[src/rtl/tt_sub_pkg.sv]
// Shared constants for the bit-serial subtractor: FSM encodings and counter sizing.
package tt_sub_pkg;

    localparam int unsigned MAX_WIDTH = 4;

    localparam logic [1:0] IDLE  = 2'd0;
    localparam logic [1:0] SHIFT = 2'd1;
    localparam logic [1:0] DONE  = 2'd2;

    // Counter must hold values 0..w
    function automatic int unsigned cnt_width(input int unsigned w);
        return $clog2(w + 1);
    endfunction

endpackage

[src/rtl/tt_full_subtractor.sv]
// Combinational 1-bit full subtractor cell: d = a - b - bin, with borrow-out.
module tt_full_subtractor (
    input  logic a,
    input  logic b,
    input  logic bin,
    output logic d,
    output logic bout
);

    assign d    = a ^ b ^ bin;
    assign bout = (~a & b) | (~(a ^ b) & bin);

endmodule

[src/rtl/tt_um_serial_subtractor.sv]
// Bit-serial A - B - Bin, LSB first, one full-subtractor cell plus a borrow flop.
import tt_sub_pkg::*;

module tt_um_serial_subtractor #(
    parameter int unsigned WIDTH = 4
) (
    input  logic       clk,
    input  logic       rst_n,
    input  logic       ena,
    input  logic [7:0] ui_in,
    input  logic [7:0] uio_in,
    output logic [7:0] uo_out,
    output logic [7:0] uio_out,
    output logic [7:0] uio_oe
);

    localparam int unsigned CNT_W = cnt_width(WIDTH);

    logic [1:0]       state_q, state_d;
    logic [WIDTH-1:0] a_q, a_d;
    logic [WIDTH-1:0] b_q, b_d;
    logic [WIDTH-1:0] diff_q, diff_d;
    logic [CNT_W-1:0] cnt_q, cnt_d;
    logic             bw_q, bw_d;
    logic             busy_q, busy_d;
    logic             done_q, done_d;

    logic             d_c;
    logic             bout_c;
    logic             start_c;

    assign start_c = uio_in[0];

    tt_full_subtractor u_cell (
        .a    (a_q[0]),
        .b    (b_q[0]),
        .bin  (bw_q),
        .d    (d_c),
        .bout (bout_c)
    );

    // Next-state and datapath update
    always_comb begin
        state_d = state_q;
        a_d     = a_q;
        b_d     = b_q;
        diff_d  = diff_q;
        cnt_d   = cnt_q;
        bw_d    = bw_q;
        busy_d  = busy_q;
        done_d  = done_q;
        case (state_q)
            IDLE: begin
                if (start_c) begin
                    a_d     = ui_in[WIDTH-1:0];
                    b_d     = ui_in[4 +: WIDTH];
                    bw_d    = uio_in[1];
                    cnt_d   = '0;
                    diff_d  = '0;
                    busy_d  = 1'b1;
                    done_d  = 1'b0;
                    state_d = SHIFT;
                end
            end
            SHIFT: begin
                diff_d = (diff_q >> 1) | (WIDTH'(d_c) << (WIDTH - 1));
                a_d    = a_q >> 1;
                b_d    = b_q >> 1;
                bw_d   = bout_c;
                cnt_d  = cnt_q + CNT_W'(1);
                if (cnt_q == CNT_W'(WIDTH - 1)) begin
                    busy_d  = 1'b0;
                    done_d  = 1'b1;
                    state_d = DONE;
                end
            end
            DONE: begin
                // A held start level must not retrigger
                if (!start_c) begin
                    done_d  = 1'b0;
                    state_d = IDLE;
                end
            end
            default: begin
                state_d = IDLE;
            end
        endcase
    end

    always_ff @(posedge clk or negedge rst_n) begin
        if (!rst_n) begin
            state_q <= IDLE;
            a_q     <= '0;
            b_q     <= '0;
            diff_q  <= '0;
            cnt_q   <= '0;
            bw_q    <= 1'b0;
            busy_q  <= 1'b0;
            done_q  <= 1'b0;
        end else begin
            state_q <= state_d;
            a_q     <= a_d;
            b_q     <= b_d;
            diff_q  <= diff_d;
            cnt_q   <= cnt_d;
            bw_q    <= bw_d;
            busy_q  <= busy_d;
            done_q  <= done_d;
        end
    end

    assign uo_out  = {1'b0, done_q, busy_q, bw_q, 4'(diff_q)};
    assign uio_out = 8'h00;
    assign uio_oe  = 8'h00;

    logic unused_ok;
    assign unused_ok = &{1'b0, ena, uio_in[7:2], ui_in};

endmodule

[config.mk]
export PLATFORM = ihp-sg13g2
export DESIGN_NAME = tt_um_serial_subtractor
export DESIGN_NICKNAME = d
export VERILOG_FILES = /design/src/rtl/tt_sub_pkg.sv /design/src/rtl/tt_full_subtractor.sv /design/src/rtl/tt_um_serial_subtractor.sv
export SDC_FILE = /design/constraint.sdc
export NUM_CORES = 1
export LEC_CHECK = 0
export BUFFER_PORTS_ARGS = -buffer_cell sg13g2_buf_2
export CORE_UTILIZATION = 45
export DETAILED_ROUTE_END_ITERATION = 7
export GPL_TIMING_DRIVEN = 0
export PLACE_DENSITY = 0.74
export SYNTH_ARGS = -nofsm -noshare
export SYNTH_HDL_FRONTEND = slang
export SYNTH_HIERARCHICAL = 1
export SYNTH_SLANG_ARGS = --single-unit
export TNS_END_PERCENT = 1
[constraint.sdc]
create_clock -name clk -period 0.8 [get_ports clk]
set_input_delay 0.12 -clock clk [delete_from_list [all_inputs] [get_ports clk]]
set_output_delay 0.12 -clock clk [all_outputs]
set_load 0.005 [all_outputs]
==> impl_metrics.py, run 1 <==
metrics = {
    "final_layout": {
        "fill_cells": 206,
        "final_common_cell": "buf_1",
        "drive_above_1_share": 0.265,
        "utilization": 0.637,
        "insertedDiodeCount": 0,
        "fin_nets": 187,
        "final_cell_mix": "buf_1 (29), buf_2 (24), o21ai_1 (19)",
        "area_growth_pct": 31.0,
    },
    "setup_path": {
        "timing.rr.start": "state_q[0]",
        "path_cells": "buf_8 -> buf_16 -> nor2b_2 -> a22oi_1 -> o21ai_1",
        "cp.arrival_ns": 0.89,
        "cp_top_family": "flip-flops",
        "cp-end-kind": "flip-flop",
        "r2r-end": "a_q[2]",
        "reg2reg_slack_ns": -0.02,
        "r2r_cells": 5,
        "cpPeakStageDelay_ns": 0.21,
        "crit_cells": 5,
        "path_class": "reg -> reg",
        "start_kind": "flip-flop",
        "cp.required_ns": 0.87,
        "critical_path_buf_inv_count": 2,
        "cp_max_fo": 7,
        "cp-endpoint": "a_q[2]",
        "critPathLaunch": "state_q[0]",
        "cp_slowest_cell": "dfrbpq_2",
    },
    "routing": {
        "drt_iter0_drc": 55,
        "wl_per_cell_um": 22.7,
        "drc_errors": 0,
        "drt_first_pass_iters": 4,
        "wirelength_um": 3770,
        "ant_nets": 0,
        "avgViaCountPerCell": 5.45,
        "via_count": 904,
    },
    "timing": {
        "finalSetupViolCount": 2,
        "post-route-min-period_ns": 0.816,
        "rsz0062_at_grt": "yes",
        "period_share": 1.02,
        "worst_pin_slew_ns": 0.240,
        "setup_ws_ns": -0.0164,
        "max_freq_mhz": 1220,
        "timing.slew.headroom": 0.904,
        "hold_viol_final": 0,
        "hold_slack_ns": 0.0987,
        "drv_slew": 0,
        "skew_ns": 0.00498,
        "drv_fanout": 0,
    },
    "logic_synthesis": {
        "netlist_area_mm2": 0.00189,
        "synthMuxAreaShare": 0.0297,
        "synth_warnings": 4,
        "yosysSeqAreaShare": 0.518,
        "synth-xor-area-share": 0.0230,
        "ys_types": 23,
        "synthSimpleGateAreaFrac": 0.112,
        "avgSynthCellArea_um2": 16.9,
        "synth_comb_area_leader": "compound AO/OA/AOI/OAI gates",
        "synth_compound_area_frac": 0.193,
        "ys_seq_elements": 20,
        "syn_inst": 112,
    },
    "power_and_ir_drop": {
        "vdd_drop_max_mv": 6.86,
        "p_per_area_mw_per_mm2": 1650,
        "leakagePower_nw": 105,
        "power_mw": 4.09,
    },
    "clock_network": {
        "ctsHtreeMaxLevel": 2,
        "cts_made_buffers": 5,
        "clock_latency_ns": 0.19,
        "cts_buffer_depth": 2,
        "cts_sinks": 20,
        "clk_pin_slew_ns": 0.06,
        "cts_tree": "built",
        "clockRootBuffer": "buf_2",
    },
    "grt": {
        "top_usage_layer": "Metal2",
        "grt_use_metal4": 0,
        "grt_pass1_wl_um": 5700,
        "antenna_found_initial": 0,
        "metal3_usage": 0.0852,
        "globalRouteOverflowTotal": 0,
        "metal2_usage": 0.137,
        "grt_max_degree": 9,
        "track_usage": 0.0539,
        "first_global_vias": 899,
    },
    "run_status": {
        "violations": "setup timing",
        "status": "complete, but fails checks",
    },
    "place": {
        "place_congestion": 0.495,
        "place_hpwl_um": 2650,
        "portBuffers": 18,
    },
    "die": {
        "dieArea_mm2": 0.00997,
        "core.rowCount": 16,
        "io_pins": 43,
        "die_h_um": 99.9,
        "n_tap_cell": 0,
        "start_util": 0.486,
        "die-width_um": 99.9,
        "core-area_mm2": 0.00389,
    },
    "flow_run": {
        "drv_cap": 0,
    },
    "hold_path": {
        "hp-class": "in -> reg",
        "hp-start": "ui_in[3]",
    },
}
## per-stage QoR
stage / instance area (um^2) / setup TNS [ns] / instances / setup WS, ns
2_1_floorplan: 2010 / 0 / 128 / 0.124
3_3_place_gp: 2170 / 0 / 146 / 0.0242
3_5_place_dp: 2220 / -2.69 / 153 / -0.298
4_1_cts: 2340 / -0.0320 / 160 / -0.0273
5_1_grt: 2480 / -0.518 / 166 / -0.0771
6_report: 2480 / -0.0165 / 166 / -0.0164
## worst min-delay path by stage
stage               endpoint  slack (ns)  cells past startpoint
global placement      busy_q        0.27                      2
floorplan             a_q[0]        0.22                      0
finish                a_q[3]         0.1                      3
CTS                   a_q[3]        0.09                      3
global route          b_q[3]        0.09                      3
detailed placement    busy_q        0.28                      2
## worst reg2reg max path: stages, from the launching register on
cell      delay [ns]
dfrbpq_2        0.21
buf_8           0.09
buf_16          0.07
nor2b_2         0.12
a22oi_1         0.09
o21ai_1         0.11
## sequential cells by signal (all words and copies together), names as in the netlist
signal,count
cnt_q,3
diff_q,4
busy_q,1
state_q,2
b_q,4
done_q,1
bw_q,1
a_q,4
## logic make-up (layout without fill, tap and decap cells)
family | Yosys count | in the layout
DFF | 20 | 20
other | 1 | 17
buffers and inverters | 27 | 65
muxes | 3 | 3
xor gates and xnor gates | 3 | 3
AOI/OAI and AO/OA | 36 | 36
and+or+nand+nor | 22 | 22
## final cells by class
type | count | area (um^2) | share of cell area
flip-flops and latches | 20 | 985 | 0.398
multi-input cells | 64 | 680 | 0.275
repair buffers | 33 | 403 | 0.163
plain buffers | 23 | 216 | 0.0871
tie cells | 17 | 123 | 0.0498
clock buffers | 5 | 45.4 | 0.0183
inverters | 4 | 25.4 | 0.0102
## cells in the mapped netlist (all sizes together)
library cell / count / share of area
a21o: 5 / 0.034
nand3: 2 / 0.0096
nand2: 4 / 0.015
o21ai: 19 / 0.091
nor4: 1 / 0.012
nor3: 1 / 0.0048
or2: 1 / 0.0048
a21oi: 1 / 0.0048
mux2: 3 / 0.030
nand2b: 2 / 0.0096
xnor2: 3 / 0.023
tielo: 1 / 0.0038
inv: 4 / 0.012
buf: 23 / 0.11
nor2: 4 / 0.017
dfrbpq: 20 / 0.52
a22oi: 11 / 0.063
and2: 4 / 0.019
nor2b: 3 / 0.020
## repair_timing
action                     4_1_cts  5_1_grt
hold buffers                     0        0
gates resized for setup         12        9
pin swaps                        2        7
setup buffers                    2        6
setup endpoints to repair       19       17
## power breakdown
group	switching [mW]	internal (mW)
combinational	0.661	0.933
sequential	0.218	1.94
clock	0.212	0.125
total	1.09	3.00
## routing by layer
layer,part of all wire,wire (um)
Metal3,0.43,1610
Metal4,0.015,56
Metal5,0,0
Metal2,0.56,2100
Note: power is estimated with default switching activity, not from simulation.
==> run 2, diff against run 1 <==
--- a/config.mk
+++ b/config.mk
@@ -6,10 +6,13 @@
 export NUM_CORES = 1
 export LEC_CHECK = 0
 export BUFFER_PORTS_ARGS = -buffer_cell sg13g2_buf_2
+export CORE_MARGIN = 35
 export CORE_UTILIZATION = 45
 export DETAILED_ROUTE_END_ITERATION = 7
 export GPL_TIMING_DRIVEN = 0
+export MAX_ROUTING_LAYER = Metal4
 export PLACE_DENSITY = 0.74
+export SKIP_LAST_GASP = 1
 export SYNTH_ARGS = -nofsm -noshare
 export SYNTH_HDL_FRONTEND = slang
 export SYNTH_HIERARCHICAL = 1
==> impl_metrics.py, run 2 (synthesis gave the netlist of run 1 again) <==
metrics = {
    "run_status": {
        "status": "complete, but fails checks",
        "violations": "setup timing",
    },
    "routing": {
        "avgViaCountPerCell": 5.21,
        "via_count": 854,
        "drc_errors": 0,
        "wl_per_cell_um": 25.2,
        "wirelength_um": 4140,
        "ant_nets": 0,
        "drt_first_pass_iters": 4,
        "drt_iter0_drc": 64,
    },
    "flow_run": {
        "drv_cap": 0,
    },
    "timing": {
        "timing.slew.headroom": 0.906,
        "max_freq_mhz": 1240,
        "skew_ns": 0.00628,
        "period_share": 1.00,
        "post-route-min-period_ns": 0.804,
        "hold_viol_final": 0,
        "hold_slack_ns": 0.0971,
        "worst_pin_slew_ns": 0.234,
        "rsz0062_at_grt": "yes",
        "tns_ns": -0.00364,
        "drv_slew": 0,
        "finalSetupViolCount": 1,
        "setup_ws_ns": -0.00364,
        "drv_fanout": 0,
    },
    "power_and_ir_drop": {
        "vdd_drop_max_mv": 9.36,
        "leakagePower_nw": 109,
        "p_per_area_mw_per_mm2": 1630,
        "power_mw": 3.97,
    },
    "clock_network": {
        "cts_sinks": 20,
        "clockRootBuffer": "buf_2",
        "clock_latency_ns": 0.19,
        "cts_buffer_depth": 2,
        "cts_hold_buf": 0,
        "ctsHtreeMaxLevel": 2,
        "cts_tree": "built",
        "cts_made_buffers": 5,
        "clk_pin_slew_ns": 0.06,
    },
    "grt": {
        "grt_use_metal4": 0,
        "first_global_vias": 913,
        "antenna_found_initial": 0,
        "top_usage_layer": "Metal2",
        "globalRouteOverflowTotal": 0,
        "metal3_usage": 0.0570,
        "grt_pass1_wl_um": 6060,
        "metal2_usage": 0.0698,
        "track_usage": 0.0435,
        "grt_max_degree": 9,
    },
    "die": {
        "io_pins": 43,
        "dieArea_mm2": 0.0182,
        "core.rowCount": 16,
        "die-width_um": 135,
        "n_tap_cell": 0,
        "die_h_um": 135,
        "core-area_mm2": 0.00392,
        "start_util": 0.483,
    },
    "setup_path": {
        "path_class": "reg -> reg",
        "cp-end-kind": "flip-flop",
        "cp_max_fo": 7,
        "cp.arrival_ns": 0.87,
        "path_cells": "buf_8 -> buf_16 -> nor2b_2 -> a22oi_1 -> o21ai_1",
        "start_kind": "flip-flop",
        "cp.required_ns": 0.87,
        "cp_slowest_cell": "dfrbpq_2",
        "cpPeakStageDelay_ns": 0.21,
    },
    "final_layout": {
        "largestRegisters": "a_q (4), b_q (4), diff_q (4)",
        "final_cell_mix": "buf_1 (26), buf_2 (24), o21ai_1 (19)",
        "final_common_cell": "buf_1",
        "drive_above_1_share": 0.256,
        "fin_nets": 185,
        "area_growth_pct": 28.4,
        "insertedDiodeCount": 0,
    },
    "place": {
        "place_congestion": 0.653,
        "portBuffers": 18,
        "place_hpwl_um": 3300,
    },
    "hold_path": {
        "hp-class": "in -> reg",
    },
}
-- run 2: path summary, 6_finish.rpt --
check                           start         to  slack, ns  cells past startpoint
setup / recovery           state_q[0]     a_q[1]     -0.004                      5
hold / removal               ui_in[7]     b_q[3]        0.1                      3
setup reg to reg           state_q[0]     a_q[1]     -0.004                      5
hold reg to reg                busy_q     busy_q       0.30                      2
max in group asynchronous       rst_n  diff_q[0]       0.41                      2
min in group asynchronous       rst_n  diff_q[2]       0.25                      2
-- run 2: stage by stage --
step           utilization  area [um^2]  worst slack [ns]  std cells
5_1_grt              0.620         2430           -0.0510        164
3_5_place_dp         0.567         2220            -0.289        153
3_3_place_gp         0.554         2170            0.0192        146
6_report             0.620         2430          -0.00364        164
4_1_cts              0.592         2320           -0.0307        159
2_1_floorplan            -         2010             0.124        128
-- run 2: critical path, delay by kind of cell (launching register included) --
family | cells | cell delay [ns]
flip-flops | 1 | 0.21
AO/OA/AOI/OAI | 2 | 0.19
buffers and inverters | 2 | 0.15
AND/OR/NAND/NOR | 1 | 0.13
-- run 2: what timing repair did --
action | CTS | global route
resized for setup | 10 | 6
endpoints found under the setup margin | 18 | 19
setup buffers | 1 | 5
hold endpoints to repair | 0 | 0
pin swaps | 0 | 4
-- run 2: layer usage --
layer   vias up  share of wire  routed length [um]
Metal5        -              0                   0
Metal4        0          0.011                  44
Metal3       11           0.47                1950
Metal2      370           0.52                2140
Metal1      473              -                   -
-- run 2: power breakdown --
group	switching, mW	internal, mW
Combinational	0.622	0.882
Sequential	0.200	1.93
Clock	0.205	0.124
-- run 2: final cells by class --
cell class                 instances  area (um^2)
multi-input combinational         64          677
sequential                        20          983
clock buffer                       5         45.4
fill                             208         1490
inverter                           4         23.6
tie                               17          123
buffer                            23          216
timing repair buffer              31          361
==> run 3, diff against run 2 <==
--- a/config.mk
+++ b/config.mk
@@ -9,9 +9,11 @@
 export CORE_MARGIN = 35
 export CORE_UTILIZATION = 45
 export DETAILED_ROUTE_END_ITERATION = 7
+export GPL_ROUTABILITY_DRIVEN = 0
 export GPL_TIMING_DRIVEN = 0
 export MAX_ROUTING_LAYER = Metal4
 export PLACE_DENSITY = 0.74
+export SETUP_SLACK_MARGIN = 0.02
 export SKIP_LAST_GASP = 1
 export SYNTH_ARGS = -nofsm -noshare
 export SYNTH_HDL_FRONTEND = slang
==> impl_metrics.py, run 3 (synthesis gave the netlist of run 1 again) <==
metrics = {
    "run_status": {
        "status": "complete, but fails checks",
        "violations": "setup timing",
    },
    "grt": {
        "globalRouteOverflowTotal": 0,
        "first_global_vias": 928,
        "antenna_found_initial": 0,
        "top_usage_layer": "Metal2",
        "track_usage": 0.0442,
        "grt_use_metal4": 0,
        "metal2_usage": 0.0718,
        "metal3_usage": 0.0572,
        "grt_pass1_wl_um": 6170,
        "grt_max_degree": 9,
    },
    "final_layout": {
        "largestRegisters": "a_q (4), b_q (4), diff_q (4)",
        "fin_nets": 186,
        "final_cell_mix": "buf_1 (28), buf_2 (25), o21ai_1 (19)",
        "area_growth_pct": 27.1,
        "insertedDiodeCount": 0,
        "drive_above_1_share": 0.248,
        "final_common_cell": "buf_1",
        "instances_no_fill": 165,
        "utilization": 0.614,
    },
    "clock_network": {
        "cts_buffer_depth": 2,
        "cts_hold_buf": 0,
        "cts_sinks": 20,
        "ctsHtreeMaxLevel": 2,
        "clk_pin_slew_ns": 0.06,
        "clockRootBuffer": "buf_2",
        "cts_made_buffers": 5,
        "cts_tree": "built",
        "clock_latency_ns": 0.19,
    },
    "timing": {
        "tns_ns": -0.0152,
        "rsz0062_at_grt": "yes",
        "skew_ns": 0.00548,
        "setup_ws_ns": -0.00807,
        "drv_slew": 0,
        "max_freq_mhz": 1240,
        "period_share": 1.01,
        "hold_viol_final": 0,
        "hold_slack_ns": 0.0987,
        "post-route-min-period_ns": 0.808,
        "finalSetupViolCount": 3,
        "timing.slew.headroom": 0.906,
        "drv_fanout": 0,
        "worst_pin_slew_ns": 0.235,
    },
    "place": {
        "place_hpwl_um": 3300,
        "placedCellCount": 153,
        "portBuffers": 18,
        "post-place-ws_ns": -0.289,
    },
    "power_and_ir_drop": {
        "vdd_drop_max_mv": 9.36,
        "leakagePower_nw": 109,
        "p_switching_mw": 1.02,
        "p_clk_frac": 0.084,
        "internal_power_mw": 2.89,
        "power_frac_comb": 0.369,
        "power_switching_share": 0.261,
        "p_per_area_mw_per_mm2": 1620,
        "power.share.sequential": 0.547,
    },
    "die": {
        "core.rowCount": 16,
        "core-area_mm2": 0.00392,
        "die-width_um": 135,
        "start_util": 0.483,
        "dieArea_mm2": 0.0182,
        "n_tap_cell": 0,
        "die_h_um": 135,
        "io_pins": 43,
    },
    "setup_path": {
        "cp_slowest_cell": "dfrbpq_2",
        "cp.arrival_ns": 0.89,
        "cpPeakStageDelay_ns": 0.21,
        "cp.required_ns": 0.88,
        "critPathLaunch": "state_q[1]",
        "cp_top_family": "buffers and inverters",
        "path_class": "reg -> reg",
        "cp-endpoint": "a_q[3]",
        "r2r-end": "a_q[3]",
        "crit_cells": 6,
        "timing.rr.start": "state_q[1]",
        "cp-end-kind": "flip-flop",
        "cp_max_fo": 8,
        "r2r_cells": 6,
        "critical_path_buf_inv_count": 4,
        "reg2reg_slack_ns": -0.008,
        "path_cells": "buf_8 -> buf_4 -> buf_8 -> buf_8 -> o21ai_1 -> nand2_1",
        "start_kind": "flip-flop",
        "crit_path_frequent_cell": "buf_8",
    },
    "routing": {
        "drt_iter0_drc": 62,
        "ant_nets": 0,
        "drt_first_pass_iters": 4,
        "avgViaCountPerCell": 5.31,
        "wirelength_um": 4170,
        "wl_per_cell_um": 25.3,
        "via_count": 876,
        "drc_errors": 0,
    },
    "flow_run": {
        "drv_cap": 0,
    },
    "hold_path": {
        "hp-class": "in -> reg",
    },
}
run 3: layout make-up:
class	count	area [um^2]
plain buffers	23	216
multi-input cells	64	677
tie cells	17	123
clock buffers	5	45.4
repair buffers	32	337
inverters	4	23.6
fillers	209	1510
flip-flops and latches	20	983
run 3: timing repair:
action,4_1_cts,5_1_grt
resized for setup,12,2
setup buffers,3,4
endpoints found under the setup margin,19,19
pin swaps,3,3
run 3: per-layer routing:
metal | wire length, um | part of all wire
Metal5 | 0 | 0
Metal2 | 2110 | 0.50
Metal4 | 104 | 0.025
Metal3 | 1960 | 0.47
run 3: worst min path at each step:
stage             start  endpoint  slack [ns]  depth (start not counted)
4_1_cts        ui_in[7]    b_q[3]         0.1                          3
3_3_place_gp     busy_q    busy_q        0.27                          2
6_report       ui_in[7]    b_q[3]         0.1                          3
3_5_place_dp     busy_q    busy_q        0.28                          2
2_1_floorplan     rst_n    a_q[0]        0.22                          0
5_1_grt        ui_in[7]    b_q[3]        0.08                          3
run 3: worst min-delay path: cells and delay by family:
family | cells | cell delay, ns
simple gates | 2 | 0.09
buf+inv | 1 | 0.06
run 3: power groups by stage:
stage          Clock [mW]  Combinational, mW  Sequential (mW)
3_5_place_dp            0               1.19             2.16
3_3_place_gp            0               1.13             2.14
4_1_cts             0.335               1.35             2.14
6_report            0.328               1.44             2.14
2_1_floorplan           0              0.853             2.11
5_1_grt             0.371               1.60             2.17
run 3: through the flow:
step                cell area [um^2]  total power, mW
floorplan                       2010             2.96
finish                          2410             3.91
global placement                2170             3.27
global route                    2410             4.14
detailed placement              2220             3.35
CTS                             2350             3.82
